<file path="config.mk">
export PLATFORM = asap7
export DESIGN_NAME = mem_copy_dma
export DESIGN_NICKNAME = d
export VERILOG_FILES = /design/src/rtl/mem_copy_dma_pkg.sv /design/src/rtl/mem_copy_dma.sv
export SDC_FILE = /design/constraint.sdc
export NUM_CORES = 1
export LEC_CHECK = 0
export BUFFER_PORTS_ARGS = -buffer_cell BUFx2_ASAP7_75t_R
export CAP_MARGIN = 20
export CORE_MARGIN = 1
export CORE_UTILIZATION = 56
export CORNER = TC
export DETAILED_ROUTE_END_ITERATION = 10
export PLACE_DENSITY_LB_ADDON = 0.2
export SYNTH_ARGS = -nofsm -noshare
export SYNTH_HDL_FRONTEND = slang
export SYNTH_SLANG_ARGS = --single-unit
</file>
<file path="constraint.sdc">
# times in ps, capacitances in fF
create_clock -name i_clk -period 350 [get_ports i_clk]
set_clock_uncertainty 20 [all_clocks]
set_input_delay 70 -clock i_clk [delete_from_list [all_inputs] [get_ports i_clk]]
set_output_delay 70 -clock i_clk [all_outputs]
set_load 5 [all_outputs]
</file>
<file path="src/rtl/mem_copy_dma_pkg.sv">
// mem_copy_dma_pkg: shared state encoding and default widths for the copy engine.
package mem_copy_dma_pkg;
    localparam int DEF_ADDR_W = 16;
    localparam int DEF_DATA_W = 16;
    typedef enum logic [1:0] {IDLE, RUN, DRAIN, DONE} state_t;
endpackage

</file>
<file path="src/rtl/mem_copy_dma.sv">
// mem_copy_dma: word-at-a-time memory copy with overlapped read/write pipeline.
module mem_copy_dma
    import mem_copy_dma_pkg::*;
#(
    parameter int ADDR_W = DEF_ADDR_W,
    parameter int DATA_W = DEF_DATA_W
) (
    input  logic              i_clk,
    input  logic              i_rst_n,
    input  logic              start,
    input  logic              abort,
    input  logic [ADDR_W-1:0] src_addr,
    input  logic [ADDR_W-1:0] dst_addr,
    input  logic [15:0]       length,
    output logic              busy,
    output logic              done,
    output logic [ADDR_W-1:0] read_addr,
    input  logic [DATA_W-1:0] read_data,
    output logic [ADDR_W-1:0] write_addr,
    output logic [DATA_W-1:0] write_data,
    output logic              write_strobe
);
    state_t            r_state;
    logic [15:0]       r_cnt;
    logic [ADDR_W-1:0] r_rd_addr;
    logic [ADDR_W-1:0] r_wr_next;
    logic [ADDR_W-1:0] r_wr_addr;
    logic              r_wr_en;

    always_ff @(posedge i_clk or negedge i_rst_n) begin
        if (!i_rst_n) begin
            r_state   <= IDLE;
            r_cnt     <= '0;
            r_rd_addr <= '0;
            r_wr_next <= '0;
            r_wr_addr <= '0;
            r_wr_en   <= 1'b0;
        end else begin
            case (r_state)
                IDLE: begin
                    if (start && length != 16'd0) begin
                        r_state   <= RUN;
                        r_cnt     <= length;
                        r_rd_addr <= src_addr;
                        r_wr_next <= dst_addr;
                    end else if (start) begin
                        r_state <= DONE;
                    end
                end
                RUN: begin
                    // each read issued here is written back on the following cycle
                    r_wr_en   <= 1'b1;
                    r_wr_addr <= r_wr_next;
                    r_wr_next <= r_wr_next + ADDR_W'(1);
                    r_cnt     <= r_cnt - 16'd1;
                    if (abort || r_cnt == 16'd1) begin
                        r_state   <= DRAIN;
                        r_rd_addr <= '0;
                    end else begin
                        r_rd_addr <= r_rd_addr + ADDR_W'(1);
                    end
                end
                DRAIN: begin
                    r_state   <= DONE;
                    r_wr_en   <= 1'b0;
                    r_wr_addr <= '0;
                    r_wr_next <= '0;
                    r_cnt     <= '0;
                end
                DONE:    r_state <= IDLE;
                default: r_state <= IDLE;
            endcase
        end
    end

    assign busy         = (r_state == RUN) || (r_state == DRAIN);
    assign done         = (r_state == DONE);
    assign read_addr    = r_rd_addr;
    assign write_addr   = r_wr_addr;
    assign write_strobe = r_wr_en;
    assign write_data   = r_wr_en ? read_data : '0;
endmodule

</file>
# ---- Word level (Yosys, flattened, before mapping)
# Index checks and enable logic that the tools add are counted.
dict set report word_totals {
  regBits 67
  out_inout_bits 51
}
dict set report classes {
  addsub 3
  n_eq_ne 7
  n_mux 14
  reduce_logical 11
}
# cell n
set op_table {}
lappend op_table {{$pmux W16 S3} 2}
lappend op_table {{$mux W16} 5}
lappend op_table {{$pmux W16 S2} 2}
lappend op_table {{$add A16 B1 Y16 const B} 2}
lappend op_table {{$eq A16 B1 Y1 const B} 1}
lappend op_table {{$reduce_bool A16 Y1} 1}
lappend op_table {{$sub A16 B1 Y16 const B} 1}
lappend op_table {{$pmux W2 S4} 1}
lappend op_table {{$mux W2} 3}
lappend op_table {{$reduce_and A2 Y1} 3}
lappend op_table {{$eq A2 B2 Y1 const B} 2}
lappend op_table {{$ne A2 B2 Y1 const B} 2}
lappend op_table {{$reduce_bool A2 Y1} 2}
lappend op_table {{$ne A3 B3 Y1 const B} 1}
lappend op_table {{$reduce_bool A3 Y1} 1}
lappend op_table {{$eq A2 B1 Y1 const B} 1}
lappend op_table {{$logic_not A2 Y1} 1}
lappend op_table {{$logic_or A1 B1 Y1} 2}
lappend op_table {{$pmux W1 S2} 1}
lappend op_table {{$logic_and A1 B1 Y1} 1}

# ---- Logic depth before layout (Yosys ltp)
# Gate-level depths: netlist of the first run.
dict set report logic_depth {
  depth_word 4
  ltp_mapped 7
  depth_no_buf 5
}

# ---- Worst setup path before layout of the first run
# Ideal clock, no wire load.
dict set report synth_path {
  path_kind {input to register}
  startpoint {in length[7]}
  endpoint {reg r_wr_next[6]}
  setup_time_ps 27.1
  arrival_time_ps 276.9
  required_time_ps 302.9
  slack_ps 26.0
  cell_stages 6
  path_buffers 1
  cell_sequence {OR4x1 OR5x1 OA21x2 BUFx3 OA221x2 OAI22x1}
}
dict set report synth_between {
  elab_chain_len 4
}
# item line
set synth_rtl {}
lappend synth_rtl {{start: declaration} mem_copy_dma.sv:14} ;# input logic [15:0] length,
lappend synth_rtl {{$reduce_bool A16 Y1} mem_copy_dma.sv:41} ;# if (start && length != 16'd0) begin
lappend synth_rtl {{$logic_and A1 B1 Y1} mem_copy_dma.sv:41}
lappend synth_rtl {{$ne A2 B2 Y1 (no source line)} -}
lappend synth_rtl {{$reduce_and A2 Y1 (no source line)} -}
lappend synth_rtl {{end signal: assignment} mem_copy_dma.sv:45} ;# r_wr_next <= dst_addr;
lappend synth_rtl {{end signal: assignment} mem_copy_dma.sv:54} ;# r_wr_next <= r_wr_next + ADDR_W'(1);
lappend synth_rtl {{end: declaration} mem_copy_dma.sv:26} ;# logic [ADDR_W-1:0] r_wr_next;
# No other way between the ends.
# A chain may end at the register's enable or synchronous reset.

# ---- Worst setup path after layout of the first run
dict set report layout_path {
  startpoint {reg r_state[0]}
  endpoint {reg r_wr_next[5]}
}
dict set report layout_between {
  elab_chain_len 3
  word_cells_on_any_way 7
  cone_classes {eq/ne: 3; mux: 1; reduce/logical: 3}
}
# item line
set layout_rtl {}
lappend layout_rtl {{start: declaration} mem_copy_dma.sv:23} ;# state_t r_state;
lappend layout_rtl {{start signal: assignment} mem_copy_dma.sv:32} ;# r_state <= IDLE;
lappend layout_rtl {{start signal: assignment} mem_copy_dma.sv:42} ;# r_state <= RUN;
lappend layout_rtl {{start signal: assignment} mem_copy_dma.sv:47} ;# r_state <= DONE;
lappend layout_rtl {{$eq A2 B1 Y1, or another cell as far along} mem_copy_dma.sv:39} ;# case (r_state)
lappend layout_rtl {{$reduce_bool A3 Y1 (no source line) / $ne A2 B2 Y1 (equally long branches)} -}
lappend layout_rtl {{$reduce_and A2 Y1 (no source line)} -}
# Several ways; a longest one is shown, not always the timed one.

==> results of run 1 <==
[layer usage]
metal	GRT usage	wire, um
M6	0	0
M4	0.0325	204
M5	0.0484	98
M2	0.259	511
M3	0.240	804
M7	0	0
[flip-flops by register name, summed over array words and instances, names as in the netlist]
signal        cells
r_cnt            16
r_wr_next        16
read_addr        16
write_addr       16
r_state           2
write_strobe      1
[cell usage in the layout, fill, tap and decap left out, drive strengths merged]
cell type	netlist	layout
INV	78	83
AND2	24	24
AOI211	3	3
OA211	16	16
OAI22	17	17
OR4	11	11
NAND2	14	14
AOI22	4	4
OA31	1	1
AOI21	6	6
AO22	21	21
MAJ	1	1
AND5	2	2
AO21	18	18
DFFASRHQN	67	67
OR5	4	4
OA21	11	11
OR3	19	19
AND3	19	19
AND4	7	7
AO32	41	41
BUF	44	169
OA221	1	1
AOI221	3	3
OR2	12	12
OA22	4	4
TIEHI	1	67
NAND3	1	1
OAI21	6	6
AO221	26	26
NOR3	2	2
NOR2	9	9
[power by group through the flow]
stage	clock, W	combinational (W)	sequential, W
after floorplan	0	0.000812	0.000421
after global placement	0	0.000977	0.000436
after detailed placement	0	0.000988	0.000438
after CTS	0.000167	0.00100	0.000429
after global routing	0.000174	0.00105	0.000438
final	0.000166	0.00101	0.000431
[path summary, 6_finish.rpt]
path	to	slack [ps]	cells past startpoint
min reg2reg	r_cnt[14]$_DFFE_PN0P_	38	1
max in group asynchronous	r_cnt[5]$_DFFE_PN0P_	263	2
max	r_wr_next[5]$_DFFE_PN0P_	8	7
min in group i_clk	r_cnt[9]$_DFFE_PN0P_	6	3
max reg2reg	r_wr_next[5]$_DFFE_PN0P_	8	7
min	write_addr[3]$_DFFE_PN0P_	4	2
[timing repair]
item                                    CTS  global route
endpoints found under the setup margin    2             2
gates resized for setup                   2             2
pin swaps                                 1             1
hold buffers                              0             0
setup buffers                             2             1
[through the flow]
stage / utilization / total power [W] / hold slack (ps) / setup slack [ps]
after CTS: 0.702 / 0.00160 / 3.91 / 1.02
after floorplan: - / 0.00123 / 28.8 / 26.0
after global routing: 0.704 / 0.00167 / 2.37 / 1.64
after detailed placement: 0.685 / 0.00143 / 38.0 / 1.79
final: 0.704 / 0.00161 / 4.50 / 8.33
after global placement: 0.685 / 0.00141 / 37.7 / 4.90
[layout make-up]
cell class / instances / share of cell area
Multi-Input combinational cell: 303 / 0.416
Sequential cell: 67 / 0.308
Timing Repair Buffer: 158 / 0.150
Inverter: 78 / 0.0415
Tie cell: 67 / 0.0355
Tap cell: 80 / 0.0283
Clock buffer: 11 / 0.0161
Clock inverter: 5 / 0.00495
[logic make-up after synthesis]
group,Yosys count,synth area share
other,1,0.000656
flip-flops,67,0.381
buffers and inverters,122,0.106
AND/OR/NAND/NOR,124,0.172
AO/OA/AOI/OAI,178,0.338
adder cells (fa/ha/maj),1,0.00197
==> flow_summary.rst, run 1 <==
.. list-table::
   :header-rows: 1

   * - Metric
     - Value
   * - Crit-path max FO
     - 49
   * - Pwr Density
     - 19500 nW/um^2
   * - Initial Util
     - 0.569
   * - Number of detailed-route iterations in the first pass
     - 4
   * - Cell count after synthesis
     - 493
   * - Post-DP Area
     - 80.3 um^2
   * - Slowest Stage Delay on Critical Path
     - 66 ps
   * - Total overflow reported by the global router
     - 0
   * - Crit-path cells
     - BUFx3 -> BUFx3 -> AND2x2 -> BUFx3 -> AO21x1 -> BUFx3 -> OAI22x1
   * - Number of antenna-violating nets in the routed design
     - 0
   * - Library cell occupying the most area in the post-synthesis netlist
     - DFFASRHQNx1
   * - Critical path's top delay family
     - buffers and inverters
   * - Clock Root Buffer
     - BUFx4
   * - Setup TNS
     - 0 ps
   * - Share of flip-flops with an asynchronous set or reset
     - 1.00
   * - Sw frac
     - 0.470
   * - Most common cell type on the critical path
     - BUFx3
   * - Dominant cell by count in the synthesized netlist
     - INVx1
   * - Combined buffer and inverter count along the critical path
     - 4
   * - Row count
     - 40
   * - Min Clock Period, post-route
     - 342 ps
   * - Die Y-Extent
     - 12.9 um
   * - Average footprint of a synthesized cell
     - 0.135 um^2
   * - Final cycle utilization of the critical path
     - 0.976
   * - Sequential group share of total power
     - 0.268
   * - Pleak
     - 54.9 nW
   * - Die outline area
     - 167 um^2
   * - Setup violation total in the final timing report
     - 0
   * - Status
     - finished clean
   * - Via count
     - 5925
   * - Tightest Hold Check Type
     - input port to asynchronous set/reset pin
   * - Most area-consuming cells after synthesis
     - DFFASRHQNx1 38%, AO32x1 7.0%, AO221x1 5.7%
   * - Final-layout fill cell count
     - 651
   * - Worst Setup Path Type
     - flip-flop to flip-flop
   * - Commonest cells post-synth
     - 78 x INVx1, 67 x DFFASRHQNx1, 40 x AO32x1
   * - Area growth from synthesis to layout
     - 23.7%
   * - Final count of hold timing violations
     - 0
   * - Fraction of power consumed by the clock network
     - 0.103
   * - Total count of max-transition violations in the final report
     - 0
   * - Total global routing track utilization
     - 0.118
   * - Power share of the combinational group
     - 0.629
   * - Die extent in x
     - 12.9 um
   * - Cell Area, Synth
     - 66.7 um^2
   * - Pin count of the biggest net entering global routing
     - 68
   * - Largest voltage drop on the vdd net
     - 9210 uV
   * - Top Ports
     - 119
   * - Part of the Yosys area used for sequential elements
     - 0.381
   * - Post-DR wirelength/cell
     - 2.11 um
   * - Req. time, crit path
     - 374 ps
   * - Net switching power
     - 0.000756 W
   * - Share of the synthesized area in the top cell type
     - 0.381
   * - Category of the worst setup path launch point
     - flip-flop
   * - Number of cells in the finished layout apart from fillers
     - 769
   * - Internal power of the cells
     - 0.000854 W
   * - Startpoint of the worst setup timing path
     - r_state[0]$_DFFE_PN0P_
   * - Warnings from Yosys
     - 1
   * - Clock transition time at the flip-flop clock pins of the worst setup and hold paths
     - 23 ps
   * - Normalized max-slew margin
     - 0.583
   * - Area taken by flip-flops and latches
     - 25.4 um^2
   * - Startpoint of the lowest-slack register-to-register path
     - r_state[0]$_DFFE_PN0P_
   * - Final-stage net count
     - 752
   * - Diode insertion count for antenna repair
     - 0
   * - Core region area
     - 117 um^2
   * - Transition time at the pin with the least slew margin
     - 133 ps
   * - Count of input and output buffers
     - 118
   * - Clock latency reported for the late side of the worst-skew pair
     - 64 ps
   * - Layout cell share with drive strength beyond 1
     - 0.360
   * - Area of the multi-input gates
     - 34.3 um^2
   * - First-pass GRT wire length
     - 2560 um
   * - Via count of the first global-routing pass
     - 5470
   * - Total wirelength of the detailed-routed design
     - 1620 um
   * - # placed instances
     - 750
   * - FF+latch count, synth
     - 67
   * - Final instance area
     - 82.5 um^2
   * - Top flip-flop cell by instance count after synthesis
     - DFFASRHQNx1
   * - Sinks on the clock net
     - 67
   * - Count of different cell masters after synthesis
     - 36
   * - Number of buffers added by the clock tree synthesis step
     - 9
   * - Worst EP arrival
     - 366 ps
   * - Critical path endpoint category
     - flip-flop
   * - Upper clock frequency limit
     - 2930 MHz
   * - Number of remaining DRC errors
     - 0
   * - Clock tree buffer depth
     - 2
   * - DP Wirelength
     - 1160 um
   * - Maximum capacitance violations
     - 0
   * - Unrepaired setup endpoints after global routing
     - false
   * - Via-per-instance ratio
     - 7.70
   * - Count of routing violations after the opening detailed-route iteration
     - 210
   * - Htree depth
     - 3
   * - TritonCTS clock tree
     - built
   * - Gp weighted congestion
     - 0.535
   * - Slowest CP cell
     - DFFASRHQNx1
Power figures use the tool's default switching activity.
==> inputs of run 2 (changes only) <==
CORE_UTILIZATION = 50   (was 56)
clock period = 280 ps   (was 350 ps; I/O delays follow)
==> run 2 against run 1 <==
Against the previous run: the run now ends with negative hold slack, negative setup slack unresolved; flip-flop and latch count unchanged; highest routed layer unchanged; combinational power increased by 76%; critical path type is now flip-flop to output pin; largest cell class unchanged; wire length increased by 16%; critical path depth decreased by 1; non-clock buffer count increased by 96; clock power increased by 13%; sequential share of layout area decreased by 4.5 points; core utilization increased by 3.6 points; sequential power increased by 19%.
==> flow_summary.rst, run 2 (synthesis results as in run 1) <==
.. list-table::
   :header-rows: 1

   * - Metric
     - Value
   * - Top library cells by usage in the layout, fill and taps aside
     - 103 x BUFx2, 91 x BUFx3, 74 x INVx1
   * - Setup violation total in the final timing report
     - 69
   * - Final-layout fill cell count
     - 689
   * - Sinks on the clock net
     - 67
   * - Maximum capacitance violations
     - 0
   * - Number of antenna-violating nets in the routed design
     - 0
   * - First-pass GRT wire length
     - 2880 um
   * - Unrepaired setup endpoints after global routing
     - true
   * - Via count
     - 6400
   * - Global-route layer with the greatest usage
     - M3
   * - M4 Use GR
     - 0.0340
   * - DP Wirelength
     - 1290 um
   * - Pwr Density
     - 25700 nW/um^2
   * - Status
     - complete, but fails checks
   * - Count of routing violations after the opening detailed-route iteration
     - 145
   * - Pin count of the biggest net entering global routing
     - 43
   * - Die outline area
     - 184 um^2
   * - Upper clock frequency limit
     - 3110 MHz
   * - Total overflow reported by the global router
     - 0
   * - Via count of the first global-routing pass
     - 6045
   * - Setup TNS
     - -1093 ps
   * - Die Y-Extent
     - 13.6 um
   * - Final cycle utilization of the critical path
     - 1.15
   * - Total global routing track utilization
     - 0.124
   * - Number of remaining DRC errors
     - 0
   * - Final instance area
     - 96.5 um^2
   * - Tightest Hold Check Type
     - input port to asynchronous set/reset pin
   * - Final setup slack of the worst path
     - -42.0 ps
   * - Pleak
     - 77.7 nW
   * - M3 GRT Util
     - 0.266
   * - Critical path endpoint category
     - output pin
   * - Category of the worst setup path launch point
     - flip-flop
   * - TritonCTS clock tree
     - built
   * - M2 Usage GRT
     - 0.259
   * - Normalized max-slew margin
     - 0.635
   * - Area growth from synthesis to layout
     - 44.6%
   * - Post-DR wirelength/cell
     - 2.16 um
   * - Clock transition time at the flip-flop clock pins of the worst setup and hold paths
     - 22 ps
   * - Top Ports
     - 119
   * - Clock tree buffer depth
     - 2
   * - Clock latency reported for the late side of the worst-skew pair
     - 64 ps
   * - Via-per-instance ratio
     - 7.36
   * - Largest voltage drop on the vdd net
     - 8390 uV
   * - Post-DP Area
     - 86.6 um^2
   * - Min Clock Period, post-route
     - 322 ps
   * - Worst Setup Path Type
     - flip-flop to output pin
   * - Most frequent standard cell in the layout excluding fill and tap cells
     - BUFx2
   * - Layout cell share with drive strength beyond 1
     - 0.462
   * - Crit-path max FO
     - 3
   * - Htree depth
     - 3
   * - Clock Root Buffer
     - BUFx4
   * - Worst hold margin
     - -0.555 ps
   * - Final-stage net count
     - 851
   * - Number of detailed-route iterations in the first pass
     - 4
   * - Initial Util
     - 0.512
   * - Worst EP arrival
     - 246 ps
   * - Count of input and output buffers
     - 118
   * - Core region area
     - 130 um^2
   * - Violated checks
     - negative hold slack, negative setup slack
   * - Row count
     - 42
   * - Final count of hold timing violations
     - 1
   * - Total count of max-transition violations in the final report
     - 0
   * - Diode insertion count for antenna repair
     - 0
   * - Gp weighted congestion
     - 0.586
   * - Area taken by flip-flops and latches
     - 25.4 um^2
   * - Req. time, crit path
     - 204 ps
   * - Number of buffers added by the clock tree synthesis step
     - 9
   * - Area of the multi-input gates
     - 35.8 um^2
   * - Die extent in x
     - 13.6 um
   * - Transition time at the pin with the least slew margin
     - 117 ps
   * - Total wirelength of the detailed-routed design
     - 1880 um
==> run 2: cell count changes in the layout (fill, tap and decap cells not counted), sizes merged <==
cell and delta:
BUF +97
==> run 2: path summary, 6_finish.rpt <==
kind | from | end | slack (ps) | cells past startpoint
setup reg to reg | r_state[1]$_DFFE_PN0P_ | read_addr[3]$_DFFE_PN0P_ | -32 | 7
hold reg to reg | r_cnt[14]$_DFFE_PN0P_ | r_cnt[14]$_DFFE_PN0P_ | 38 | 1
setup / recovery | r_state[0]$_DFFE_PN0P_ | busy | -42 | 6
max in group asynchronous | i_rst_n | read_addr[10]$_DFFE_PN0P_ | 160 | 3
hold / removal | i_rst_n | write_addr[14]$_DFFE_PN0P_ | -0.6 | 2
min in group i_clk | dst_addr[6] | r_wr_next[6]$_DFFE_PN0P_ | 5 | 4
==> run 2: repair_timing <==
action / in CTS / in global routing
gates resized for setup: 92 / 45
pin swaps: 31 / 23
setup endpoints to repair: 50 / 70
hold buffers: 3 / 0
gates cloned: 7 / 3
setup buffers: 22 / 9
hold endpoints to repair: 21 / 0
==> run 2: power by group <==
group / switching, W / leakage (nW) / internal, W
sequential: 0.0000913 / 10.6 / 0.000423
clock: 0.000101 / 1.77 / 0.0000878
combinational: 0.000873 / 65.4 / 0.000902
total: 0.00106 / 77.7 / 0.00141
==> run 2: final cells by class <==
class | count | share of cell area
clock buffer | 12 | 0.0139
timing repair inverter | 3 | 0.00181
sequential | 67 | 0.263
inverter | 78 | 0.0367
multi-input combinational | 303 | 0.371
clock inverter | 2 | 0.00151
tie | 67 | 0.0304
timing repair buffer | 254 | 0.256
tap | 84 | 0.0254
==> run 2: worst max-delay path, cell delays in order (launching register included) <==
cell and delay (ps):
DFFASRHQNx1 67, BUFx6f 26, OR2x6 28, NAND2x2 13
BUFx6f 20, INVx3 7, BUFx6f 18
==> run 2: per-stage QoR <==
step	power (W)	util	hold WS, ps	std cells	setup WS (ps)
final	0.00248	0.740	-0.555	870	-42.0
after global routing	0.00255	0.740	0.364	870	-49.5
after CTS	0.00234	0.716	0.907	858	-39.9
after detailed placement	0.00196	0.664	36.7	812	-47.0
after global placement	0.00194	0.664	37.7	812	-42.1
after floorplan	0.00155	-	14.8	559	-29.8
==> run 2: per-layer routing <==
metal  routed length (um)  part of all wire  vias up
M1                      -                 -     2351
M2                    576              0.31     3388
M3                    969              0.52      553
M4                    241              0.13      108
M5                     93             0.049        0
M6                      0                 0        0
M7                      0                 0        -
